$ cat config.mk
export PLATFORM = ihp-sg13g2
export DESIGN_NAME = breath_sequencer
export DESIGN_NICKNAME = d
export VERILOG_FILES = /design/src/rtl/breath_sequencer.sv
export SDC_FILE = /design/constraint.sdc
export NUM_CORES = 1
export LEC_CHECK = 0
export BUFFER_PORTS_ARGS = -buffer_cell sg13g2_buf_2
export CAP_MARGIN = 10
export CORE_MARGIN = 17
export CORE_UTILIZATION = 50
export CTS_CLUSTER_SIZE = 6
export DETAILED_ROUTE_END_ITERATION = 6
export GPL_TIMING_DRIVEN = 0
export PLACE_DENSITY = 0.73
export SLEW_MARGIN = 20
export SYNTH_ARGS = -nofsm -noshare
export SYNTH_HDL_FRONTEND = slang
export SYNTH_SLANG_ARGS = --single-unit
$ cat constraint.sdc
create_clock -name clk -period 1.47 [get_ports clk]
set_clock_uncertainty 0.05 [all_clocks]
set_input_delay 0 -clock clk [delete_from_list [all_inputs] [get_ports clk]]
set_output_delay 0 -clock clk [all_outputs]
set_load 0.03 [all_outputs]
$ cat src/rtl/breath_sequencer.sv
// LED breathing sequencer: ramp up, hold high, ramp down, hold low.
// Define BREATH_GAMMA_EN for a squared duty curve (one extra led stage).
module breath_sequencer #(
  parameter int CLK_DIV     = 100,
  parameter int PWM_STEPS   = 1000,
  parameter int HOLD_FRAMES = 250
) (
  input  logic       clk,
  input  logic       rst,
  input  logic       start,
  input  logic       stop,
  input  logic [7:0] cycles_in,
  output logic       led,
  output logic       busy,
  output logic [9:0] level,
  output logic       done
);

  localparam int DW = $clog2(CLK_DIV);
  localparam int HW = $clog2(HOLD_FRAMES + 1);
  localparam logic [DW-1:0] DIV_MAX = DW'(CLK_DIV - 1);
  localparam logic [9:0] TOP = 10'(PWM_STEPS);
  localparam logic [9:0] SLOT_MAX = 10'(PWM_STEPS - 1);
  localparam logic [HW-1:0] HOLD_MAX = HW'(HOLD_FRAMES - 1);

  typedef enum logic [2:0] {
    IDLE, UP, HOLD_HI, DOWN, HOLD_LO
  } state_t;

  state_t state, state_n;
  logic [DW-1:0] div_cnt;
  logic [9:0] slot_cnt;
  logic [9:0] level_n;
  logic [HW-1:0] hold_cnt, hold_n;
  logic [7:0] remaining, rem_n;
  logic inf, inf_n;
  logic stop_l, stop_n;
  logic done_n;
  logic tick, frame_end;

  assign busy = (state != IDLE);
  assign tick = busy && (div_cnt == DIV_MAX);
  assign frame_end = tick && (slot_cnt == SLOT_MAX);

  always_ff @(posedge clk or negedge rst) begin
    if (!rst) begin
      div_cnt  <= '0;
      slot_cnt <= '0;
    end else if (!busy) begin
      div_cnt  <= '0;
      slot_cnt <= '0;
    end else begin
      div_cnt <= tick ? '0 : div_cnt + DW'(1);
      if (tick)
        slot_cnt <= frame_end ? '0 : slot_cnt + 10'd1;
    end
  end

  always_ff @(posedge clk or negedge rst) begin
    if (!rst) begin
      state     <= IDLE;
      level     <= '0;
      hold_cnt  <= '0;
      remaining <= '0;
      inf       <= 1'b0;
      stop_l    <= 1'b0;
      done      <= 1'b0;
    end else begin
      state     <= state_n;
      level     <= level_n;
      hold_cnt  <= hold_n;
      remaining <= rem_n;
      inf       <= inf_n;
      stop_l    <= stop_n;
      done      <= done_n;
    end
  end

  always_comb begin
    state_n = state;
    level_n = level;
    hold_n  = hold_cnt;
    rem_n   = remaining;
    inf_n   = inf;
    stop_n  = stop_l | (busy & stop);
    unique case (state)
      IDLE: begin
        stop_n = 1'b0;
        if (start) begin
          state_n = UP;
          level_n = '0;
          hold_n  = '0;
          rem_n   = cycles_in;
          inf_n   = (cycles_in == 8'd0);
        end
      end
      UP: if (frame_end) begin
        if (stop_l) begin
          state_n = DOWN;
        end else if (level == SLOT_MAX) begin
          level_n = TOP;
          hold_n  = '0;
          state_n = HOLD_HI;
        end else begin
          level_n = level + 10'd1;
        end
      end
      HOLD_HI: if (frame_end) begin
        if (stop_l || hold_cnt == HOLD_MAX) begin
          hold_n  = '0;
          state_n = DOWN;
        end else begin
          hold_n = hold_cnt + HW'(1);
        end
      end
      DOWN: if (frame_end) begin
        // a stop in the first UP frame arrives here at level 0
        if (level <= 10'd1) begin
          level_n = '0;
          hold_n  = '0;
          state_n = stop_l ? IDLE : HOLD_LO;
        end else begin
          level_n = level - 10'd1;
        end
      end
      HOLD_LO: if (frame_end) begin
        hold_n = hold_cnt + HW'(1);
        if (stop_l) begin
          state_n = IDLE;
        end else if (hold_cnt == HOLD_MAX) begin
          hold_n = '0;
          if (inf) begin
            state_n = UP;
          end else begin
            rem_n   = remaining - 8'd1;
            state_n = (remaining == 8'd1) ? IDLE : UP;
          end
        end
      end
      default: state_n = IDLE;
    endcase
    if (busy && state_n == IDLE) begin
      stop_n = 1'b0;
      hold_n = '0;
    end
    done_n = busy && (state_n == IDLE);
  end

`ifdef BREATH_GAMMA_EN
  logic [19:0] sq;
  logic [9:0] lvl_eff, slot_d;
  logic act_d;

  assign sq = 20'(level) * 20'(level);

  always_ff @(posedge clk or negedge rst) begin
    if (!rst) begin
      lvl_eff <= '0;
      slot_d  <= '0;
      act_d   <= 1'b0;
      led     <= 1'b0;
    end else begin
      lvl_eff <= 10'(sq / 20'(PWM_STEPS));
      slot_d  <= slot_cnt;
      act_d   <= busy;
      led     <= act_d && (slot_d < lvl_eff);
    end
  end
`else
  always_ff @(posedge clk or negedge rst) begin
    if (!rst)
      led <= 1'b0;
    else
      led <= busy && (slot_cnt < level);
  end
`endif

endmodule

==> reports/results.ini, run 1 <==
[clock_tree]
cts_max_level=3
cts_buffers=9
cts_tree=done
cts_root_buffer=buf_4
clock_latency_ns=0.24
path_clk_slew_ns=0.05
clkSinkCount=50
clk_path_buf_depth=2

[setup_path]
end_kind=flop
worstPathArrival_ns=1.81
critPathSlowestCell=dfrbpq_2
rrSetupSlack_ns=-0.28
rr_worst_depth=12
cp.required_ns=1.54
critPathMaxFanout=5
crit_path_cell_trace=nand4_1 > buf_2 > nor4_2 > buf_2 > buf_2 > a21o_1 > nand4_1 > buf_4 > nor3_2 > nand4_1 > xor2_1 > nor2_2
path_class=flop to flop
r2r-start=div_cnt[1]
cpPeakStageDelay_ns=0.20
r2r-end=hold_cnt[6]
worst_setup_path_start_kind=flop

[sta]
post-route-min-period_ns=1.750
slew_violations=0
period_share_pct=119.0
final_hold_viol_count=0
tightest_slew_ns=0.3387
rsz0062_at_grt=true
setup_viol=29
drv_fanout=0
setup_ws_ns=-0.2797
max-slew-margin-rel_pct=86.49
clock.fmax_mhz=571.5

[global_routing]
overflow=0
grt_first_pass_wirelength_mm=20.29
track_usage_pct=8.839
antenna_found_initial=0
grt_max_degree=9
first_global_vias=3212

[logic_synthesis]
syn_inst=400
synthMuxAreaShare_pct=1.901
yosys.area_share.simple_pct=30.13
ys_ff_latch=50
ys_types=32
synth_top_area_share_pct=42.77
ys_top_cells_by_area=dfrbpq_1 (43%), nor2_1 (6.7%), o21ai_1 (5.9%)
syn_area_per_cell_sq_um=14.32
yosysWarnings=1
netlist_area_sq_um=5728
synthXorXnorAreaFrac_pct=5.575
synth_top_cell_by_area=dfrbpq_1
yosysSeqAreaShare_pct=42.77
syn_nets=412
synth_compound_area_share_pct=14.28
synth_comb_area_leader=simple AND/OR/NAND/NOR gates

[place]
pre_cts_slack_ns=-0.5616
hpwl_mm=8.561
gp_congestion=0.4783
port_buffers=24

[detailed_routing]
ant_nets=0
wl_metal4_um=745
drt_iter0_markers=260
wl_per_cell_um=24.02
dr_wl_metal3_mm=5.075
via_per_inst=6.296
dr.pass1.iters=5
drc_errors=0
wl_metal2_mm=6.670
vias=3280
wl_mm=12.52

[worst_hold_path]
hp-class=input pin to asynchronous set/reset pin

[cells_and_area]
finalCoreUtilization_pct=67.27
drive_gt1_share_pct=21.31
areaGrowthSynthToFinish_pct=27.72
antenna_cells=0
fin_nets=528
fillers=549

[job]
cap_viol_max_count=0

[pwr]
leakagePower_nw=267.4
powerDensity_nw_per_um2=332.1
ir_worst_vdd_uv=3943

[die]
die_area_sq_um=19890
rows=27
coreArea_sq_um=10880
die_width_um=141.0
tap-cell-count=0
start_util_pct=52.67
num_io_pins=25
die_y_um=141.0

[run_status]
violations=negative setup slack
run_status=complete, but fails checks

## synthesized netlist by cell type, drive strengths merged
master   n
xor2     9
nand3b   5
nand2   31
a21o     6
or2      6
buf     18
mux2     6
or4      2
xnor2   13
a221oi   4
dfrbpq  50
a22oi   11
inv     30
a21oi   24
nand4    9
nand2b  12
nand3   18
nor2    54
and2     5
or3      8
and3     5
nor2b   12
nor3    16
o21ai   37
nor4     9
## power breakdown
part           internal [mW]  switching [mW]
Combinational         0.0325          0.0348
Clock                  0.246           0.314
Sequential              1.80         0.00290
## area by class of cell
class	count	area [sq um]	share of cell area, %
multi-input cells	302	3132	42.81
flip-flops and latches	50	2466	33.71
plain buffers	17	239.5	3.274
repair buffers	106	1139	15.58
clock inverters	6	32.66	0.4464
inverters	30	168.7	2.307
clock buffers	10	137.9	1.885
## what timing repair did
action | in CTS | in global routing
resized for setup | 56 | 16
setup buffers | 33 | 15
hold buffers | 10 | 2
setup endpoints to repair | 32 | 38
cloned | 0 | 0
pin swaps | 23 | 21
hold endpoints to repair | 8 | 2
## registers in the layout, summed over array words and instances, names as in the netlist
| register | cells |
|---|---|
| div_cnt | 7 |
| state | 3 |
| done | 1 |
| remaining | 8 |
| hold_cnt | 8 |
| stop_l | 1 |
| inf | 1 |
| slot_cnt | 10 |
| level | 10 |
| led | 1 |
## worst max-delay path by stage
stage | slack, ns | from | endpoint
floorplan | -0.09 | slot_cnt[1] | hold_cnt[6]
global placement | -0.37 | state[2] | hold_cnt[0]
detailed placement | -0.56 | level[4] | hold_cnt[7]
CTS | -0.26 | div_cnt[6] | hold_cnt[6]
global route | -0.40 | div_cnt[1] | hold_cnt[6]
finish | -0.28 | div_cnt[1] | hold_cnt[6]
## cells by family after synthesis
group | after synthesis
AND/OR/NAND/NOR | 192
AO/OA/AOI/OAI | 82
flip-flops | 50
buffers and inverters | 48
XOR/XNOR | 22
multiplexers | 6
## per-layer routing
metal / vias up / track usage, % / share of wire [%]
Metal3: 130 / 12.93 / 41
Metal5: - / 0 / 0.19
Metal2: 1501 / 23.44 / 53
Metal1: 1645 / - / -
Metal4: 4 / 0.2568 / 6.0
## worst max-delay path, delay by kind of cell, from the launching register on
kind            cells  cell delay, ns
compound gates      1            0.09
xor+xnor            1            0.14
flops               1            0.20
buf+inv             4            0.45
simple gates        6            0.72
## per-stage QoR
step / power (mW) / hold slack [ns] / setup TNS (ns) / std cells / cell area [sq um]
finish: 2.430 / 0.05458 / -5.247 / 521 / 7316
global route: 2.505 / 0.06026 / -8.705 / 521 / 7316
CTS: 2.444 / 0.001861 / -3.934 / 506 / 7116
detailed placement: 1.876 / 0.1608 / -11.80 / 448 / 6213
global placement: 1.870 / 0.1604 / -7.025 / 424 / 6038
floorplan: 1.839 / 0.04701 / -0.2583 / 400 / 5821
## layout by cell type (no fill, tap or decap), types with 10 or more instances in the layout
cell type / n
nor2_1: 45
nor2b_1: 10
dlygate4sd3_1: 11
o21ai_1: 37
buf_8: 13
a22oi_1: 11
nand2b_1: 12
a21oi_1: 15
buf_4: 13
nor3_1: 12
xnor2_1: 13
nand3_1: 18
dfrbpq_1: 41
buf_2: 38
inv_1: 35
buf_1: 56
nand2_1: 27
(Power assumes the default switching activity.)
==> run 2: changes to the inputs <==
--- a/config.mk
+++ b/config.mk
@@ -7,7 +7,7 @@
 export LEC_CHECK = 0
 export BUFFER_PORTS_ARGS = -buffer_cell sg13g2_buf_2
 export CAP_MARGIN = 10
-export CORE_MARGIN = 17
+export CORE_MARGIN = 20
 export CORE_UTILIZATION = 50
 export CTS_CLUSTER_SIZE = 6
 export DETAILED_ROUTE_END_ITERATION = 6
==> run 2 against run 1 <==
Net effect:
- largest cell class unchanged
- utilization rose by 2.3 points
- critical endpoint is now hold_cnt[4]
- the run still ends with negative setup slack unresolved
- die area rose by 8.7%
- clock-buffer cell count did not move
- largest power group unchanged
- critical path depth fell by 2
==> reports/results.ini, run 2 (same netlist as run 1, synthesis figures left out) <==
[detailed_routing]
via_per_inst=6.386  ; was 6.296
vias=3493  ; was 3280
wl_mm=13.44  ; was 12.52 mm
wl_metal4_um=962  ; was 745 um
wl_metal2_mm=7.075  ; was 6.670 mm
ant_nets=0  ; unchanged
drt_iter0_markers=309  ; was 260
dr_wl_metal3_mm=5.369  ; was 5.075 mm
wl_per_cell_um=24.58  ; was 24.02 um
drc_errors=0  ; unchanged
dr.pass1.iters=4  ; was 5
top_layer_used=Metal5  ; unchanged

[clock_tree]
clk_path_buf_depth=2  ; unchanged
cts_tree=done  ; unchanged
clkSinkCount=50  ; unchanged
cts_buffers=9  ; unchanged
cts_max_level=3  ; unchanged
clock_latency_ns=0.24  ; about the same
cts_root_buffer=buf_4  ; unchanged
path_clk_slew_ns=0.05  ; about the same

[die]
die_width_um=147.0  ; was 141.0 um
num_io_pins=25  ; unchanged
die_y_um=147.0  ; was 141.0 um
coreArea_sq_um=10880  ; unchanged
tap-cell-count=0  ; unchanged
rows=27  ; unchanged
start_util_pct=52.67  ; unchanged
die_area_sq_um=21620  ; was 19890 sq um

[global_routing]
track_usage_pct=8.067  ; was 8.839%
grt_first_pass_wirelength_mm=20.10  ; was 20.29 mm
first_global_vias=3147  ; was 3212
antenna_found_initial=0  ; unchanged
overflow=0  ; unchanged
grt_max_degree=9  ; unchanged

[cells_and_area]
fin_nets=554  ; was 528
finalCoreUtilization_pct=69.59  ; was 67.27%
drive_gt1_share_pct=22.67  ; was 21.31%
antenna_cells=0  ; unchanged
areaGrowthSynthToFinish_pct=32.12  ; was 27.72%
mostFrequentLayoutCells=buf_1 (80), nor2_1 (46), buf_2 (38), o21ai_1 (37)  ; was buf_1 (56), nor2_1 (45), dfrbpq_1 (41), buf_2 (38), o21ai_1 (37)
largestRegisters=level (10), slot_cnt (10)  ; unchanged
layout_commonest_cell=buf_1  ; unchanged

[setup_path]
end_kind=flop  ; unchanged
crit_path_cell_trace=nand2b_1 > nor4_2 > nand3_1 > buf_1 > mux2_1 > a21oi_2 > nand3_1 > buf_4 > a21oi_2 > nor2_1  ; was nand4_1 > buf_2 > nor4_2 > buf_2 > buf_2 > a21o_1 > nand4_1 > buf_4 > nor3_2 > nand4_1 > xor2_1 > nor2_2
cp_top_family=simple AND/OR/NAND/NOR gates  ; unchanged
cpPeakStageDelay_ns=0.24  ; was 0.20 ns
cp.required_ns=1.53  ; was 1.54 ns
path_class=flop to flop  ; unchanged
critPathSlowestCell=dfrbpq_1  ; was dfrbpq_2
critPathMaxFanout=6  ; was 5
crit_buf_inv=2  ; was 4
worstPathArrival_ns=1.83  ; was 1.81 ns
worst_setup_path_start_kind=flop  ; unchanged
rr_worst_depth=10  ; was 12
path_depth=10  ; was 12

[sta]
slew_violations=0  ; unchanged
period_share_pct=120.2  ; was 119.0%
tightest_slew_ns=0.3641  ; was 0.3387 ns
clock.fmax_mhz=566.1  ; was 571.5 MHz
post-route-min-period_ns=1.767  ; was 1.750 ns
fin_setup_tns_ns=-5.130  ; was -5.247 ns
holdWs_ns=0.08349  ; was 0.05458 ns
setup_ws_ns=-0.2966  ; was -0.2797 ns
rsz0062_at_grt=true  ; unchanged
max-slew-margin-rel_pct=85.48  ; was 86.49%
drv_fanout=0  ; unchanged
final_hold_viol_count=0  ; unchanged
setup_viol=27  ; was 29

[pwr]
p_comb_share_pct=2.8  ; about the same
power.share.switching_pct=14.81  ; was 14.46%
leakagePower_nw=258.9  ; was 267.4 nW
p_clk_share_pct=23.3  ; was 23.0%
power_mw=2.441  ; was 2.430 mW
ir_worst_vdd_uv=5144  ; was 3943 uV
p_int_mw=2.079  ; was 2.078 mW
powerDensity_nw_per_um2=322.5  ; was 332.1 nW/um^2
share_seq_of_total_power_pct=73.9  ; was 74.2%
power.net_switching_mw=0.3614  ; was 0.3514 mW

[run_status]
violations=negative setup slack  ; unchanged
run_status=complete, but fails checks  ; unchanged

[place]
port_buffers=24  ; unchanged
pre_cts_slack_ns=-0.5391  ; was -0.5616 ns
hpwl_mm=8.554  ; was 8.561 mm
gp_congestion=0.4801  ; was 0.4783

[job]
cap_viol_max_count=0  ; unchanged

[worst_hold_path]
hp-class=input pin to asynchronous set/reset pin  ; unchanged

## run 2: metal layers
metal	up-vias	GRT usage [%]
Metal4	7	0.3638
Metal2	1584	21.85
Metal1	1705	-
Metal3	197	11.40
Metal5	-	0
## run 2: area by class of cell
class	count	area, sq um
Clock inverter	6	32.66
Buffer	14	188.7
Multi-Input combinational cell	302	3146
Sequential cell	50	2477
Timing Repair Buffer	135	1417
Inverter	30	168.7
Clock buffer	10	137.9
Fill cell	524	3308
## run 2: path summary, 6_finish.rpt
path / startpoint / end / slack, ns
max in group asynchronous: rst / hold_cnt[7] / 0.80
worst max register to register: slot_cnt[9] / hold_cnt[4] / -0.30
worst max-delay path: slot_cnt[9] / hold_cnt[4] / -0.30
worst min register to register: inf / inf / 0.27
worst min-delay path: rst / slot_cnt[9] / 0.08
min in group clk: inf / inf / 0.27
## run 2: power groups by stage
stage | Sequential, mW | Clock (mW) | Combinational (mW)
floorplan | 1.83 | 0 | 0.0124
global placement | 1.83 | 0 | 0.0426
detailed placement | 1.83 | 0 | 0.0494
CTS | 1.80 | 0.574 | 0.0666
global route | 1.80 | 0.624 | 0.0751
finish | 1.80 | 0.569 | 0.0684
## run 2: what timing repair did
action	in CTS	in global routing
resized for setup	61	36
hold buffers	12	0
setup buffers	48	41
endpoints found under the hold margin	10	0
pin swaps	23	27
setup endpoints to repair	33	37
## run 2: through the flow
step	cell area, sq um	cells
detailed placement	6213	448
CTS	7234	521
floorplan	5821	400
global route	7568	547
finish	7568	547
global placement	6038	424
==> run 3: changes to the inputs <==
==> constraint.sdc (replaced) <==
create_clock -name clk -period 1.48 [get_ports clk]
set_clock_uncertainty 0.05 [all_clocks]
set_input_delay 0 -clock clk [delete_from_list [all_inputs] [get_ports clk]]
set_output_delay 0 -clock clk [all_outputs]
set_load 0.03 [all_outputs]
==> run 3 against run 2 <==
Net effect:
- the flow still finishes with violations (negative setup slack)
- die area stayed put
- routed wire length is 11% lower
- via count is 7.5% lower
- sequential share of layout area is 1.5 points higher
- total power is 1.2% lower
- combinational power is 3.4% lower
- largest cell class unchanged
- critical path type unchanged
- register-to-register slack better by 0.06 ns
- utilization is 3.2 points lower
- sequential power hardly changed
- clock-buffer cell count stayed put
- non-clock buffer count is 30 lower
==> reports/results.ini, run 3 (same netlist as run 1, synthesis figures left out) <==
[cells_and_area]
drive_gt1_share_pct=19.92  ; was 22.67%
post_layout_nonfiller_instances=517  ; was 547
fin_nets=524  ; was 554
finalCoreUtilization_pct=66.35  ; was 69.59%
mostFrequentLayoutCells=buf_1 (56), nor2_1 (49), dfrbpq_1 (40), buf_2 (38), o21ai_1 (37)  ; was buf_1 (80), nor2_1 (46), buf_2 (38), o21ai_1 (37)
areaGrowthSynthToFinish_pct=25.97  ; was 32.12%
antenna_cells=0  ; unchanged
largestRegisters=level (10), slot_cnt (10)  ; unchanged
layout_commonest_cell=buf_1  ; unchanged

[sta]
period_share_pct=116.0  ; was 120.2%
slew_violations=0  ; unchanged
rsz0062_at_grt=true  ; unchanged
fin_setup_tns_ns=-3.518  ; was -5.130 ns
tightest_slew_ns=0.3499  ; was 0.3641 ns
post-route-min-period_ns=1.716  ; was 1.767 ns
max-slew-margin-rel_pct=86.05  ; was 85.48%
final_hold_viol_count=0  ; unchanged
setup_ws_ns=-0.2363  ; was -0.2966 ns
setup_viol=27  ; unchanged
clock.fmax_mhz=582.7  ; was 566.1 MHz
drv_fanout=0  ; unchanged

[die]
rows=27  ; unchanged
start_util_pct=52.67  ; unchanged
coreArea_sq_um=10880  ; unchanged
die_area_sq_um=21620  ; unchanged
die_y_um=147.0  ; unchanged
die_width_um=147.0  ; unchanged
tap-cell-count=0  ; unchanged
num_io_pins=25  ; unchanged

[setup_path]
r2r-start=div_cnt[1]  ; was slot_cnt[9]
critPathMaxFanout=6  ; unchanged
rrSetupSlack_ns=-0.24  ; was -0.30 ns
worstPathArrival_ns=1.78  ; was 1.83 ns
critPathSlowestCell=dfrbpq_2  ; was dfrbpq_1
crit_path_cell_trace=nand4_1 > nor4_2 > buf_1 > nand3_1 > buf_1 > mux2_1 > a21oi_2 > nand3_1 > buf_2 > a21oi_2 > nor2_2  ; was nand2b_1 > nor4_2 > nand3_1 > buf_1 > mux2_1 > a21oi_2 > nand3_1 > buf_4 > a21oi_2 > nor2_1
path_class=flop to flop  ; unchanged
rr_worst_depth=11  ; was 10
setup.worst_path.start=div_cnt[1]  ; was slot_cnt[9]
cpPeakStageDelay_ns=0.19  ; was 0.24 ns
end_kind=flop  ; unchanged
worst_setup_path_start_kind=flop  ; unchanged
cp.required_ns=1.55  ; was 1.53 ns
r2r-end=hold_cnt[6]  ; was hold_cnt[4]

[run_status]
violations=negative setup slack  ; unchanged
run_status=complete, but fails checks  ; unchanged

[global_routing]
grtUsagemetal2_pct=21.01  ; was 21.85%
busiest_layer=Metal2  ; unchanged
track_usage_pct=7.775  ; was 8.067%
overflow=0  ; unchanged
metal3_usage_pct=11.16  ; was 11.40%
grt_first_pass_wirelength_mm=19.43  ; was 20.10 mm
first_global_vias=3120  ; was 3147
antenna_found_initial=0  ; unchanged
grt_max_degree=9  ; unchanged
metal4_usage_pct=0.1712  ; was 0.3638%

[detailed_routing]
drc_errors=0  ; unchanged
wl_per_cell_um=23.07  ; was 24.58 um
wl_mm=11.93  ; was 13.44 mm
drt_iter0_markers=312  ; was 309
via_per_inst=6.251  ; was 6.386
wl_metal2_mm=6.294  ; was 7.075 mm
dr_wl_metal3_mm=4.875  ; was 5.369 mm
ant_nets=0  ; unchanged
dr.pass1.iters=4  ; unchanged
vias=3232  ; was 3493
wl_metal4_um=756  ; was 962 um

[place]
port_buffers=24  ; unchanged
hpwl_mm=8.389  ; was 8.554 mm
pre_cts_slack_ns=-0.4864  ; was -0.5391 ns
gp_congestion=0.4802  ; was 0.4801
place_inst=449  ; was 448

[clock_tree]
cts_tree=done  ; unchanged
clkSinkCount=50  ; unchanged
cts_buffers=9  ; unchanged
clk_path_buf_depth=2  ; unchanged
clock_latency_ns=0.24  ; about the same
path_clk_slew_ns=0.05  ; about the same
cts_root_buffer=buf_4  ; unchanged
cts_max_level=3  ; unchanged

[pwr]
powerDensity_nw_per_um2=334.3  ; was 322.5 nW/um^2
ir_worst_vdd_uv=9539  ; was 5144 uV
leakagePower_nw=275.6  ; was 258.9 nW

[worst_hold_path]
hp-class=input pin to asynchronous set/reset pin  ; unchanged

[job]
cap_viol_max_count=0  ; unchanged

-- run 3: cell count changes in the layout (fill, tap and decap cells not counted), sizes merged --
cell,previous run,this run
buf,147,118
dlygate4sd3,12,11
-- run 3: critical path: cells and delay by family, from the launching register on --
kind / cells / cell delay (ns)
buffers and inverters: 3 / 0.33
AOI/OAI and AO/OA: 2 / 0.25
and+or+nand+nor: 5 / 0.62
DFF: 1 / 0.19
muxes: 1 / 0.14
-- run 3: how the worst max path moves through the flow --
| stage | end | slack [ns] | cells past startpoint |
|---|---|---|---|
| 2_1_floorplan | hold_cnt[6] | -0.08 | 9 |
| 3_3_place_gp | hold_cnt[0] | -0.35 | 9 |
| 3_5_place_dp | hold_cnt[7] | -0.49 | 12 |
| 4_1_cts | hold_cnt[7] | -0.21 | 9 |
| 5_1_grt | hold_cnt[7] | -0.37 | 11 |
| 6_report | hold_cnt[6] | -0.24 | 11 |
-- run 3: layout make-up --
cell class | count | area [sq um]
inverters | 30 | 166.9
repair buffers | 102 | 1081
flip-flops and latches | 50 | 2468
plain buffers | 17 | 225.0
multi-input cells | 302 | 3104
clock inverters | 6 | 32.66
fillers | 534 | 3660
clock buffers | 10 | 137.9
-- run 3: power breakdown --
part,switching (mW),internal [mW]
registers,0.00259,1.79
logic,0.0334,0.0326
clock network,0.312,0.244
-- run 3: per-layer routing --
metal | up-vias | part of all wire, %
Metal4 | 0 | 6.3
Metal2 | 1450 | 53
Metal3 | 137 | 41
Metal1 | 1645 | -
Metal5 | - | 0
-- run 3: through the flow --
step	cell area [sq um]	total power [mW]	hold WS [ns]
after floorplan	5821	1.827	0.04701
after global placement	6038	1.857	0.1595
after detailed placement	6220	1.864	0.1580
after CTS	7105	2.432	0.1556
after global routing	7216	2.483	0.1487
final	7216	2.413	0.1549
-- run 3: repair_timing --
action                                  CTS  global route
endpoints found under the setup margin   33            36
setup buffers                            36            14
hold buffers                             12             0
pin swaps                                25            15
resized for setup                        48            20
endpoints found under the hold margin    10             0
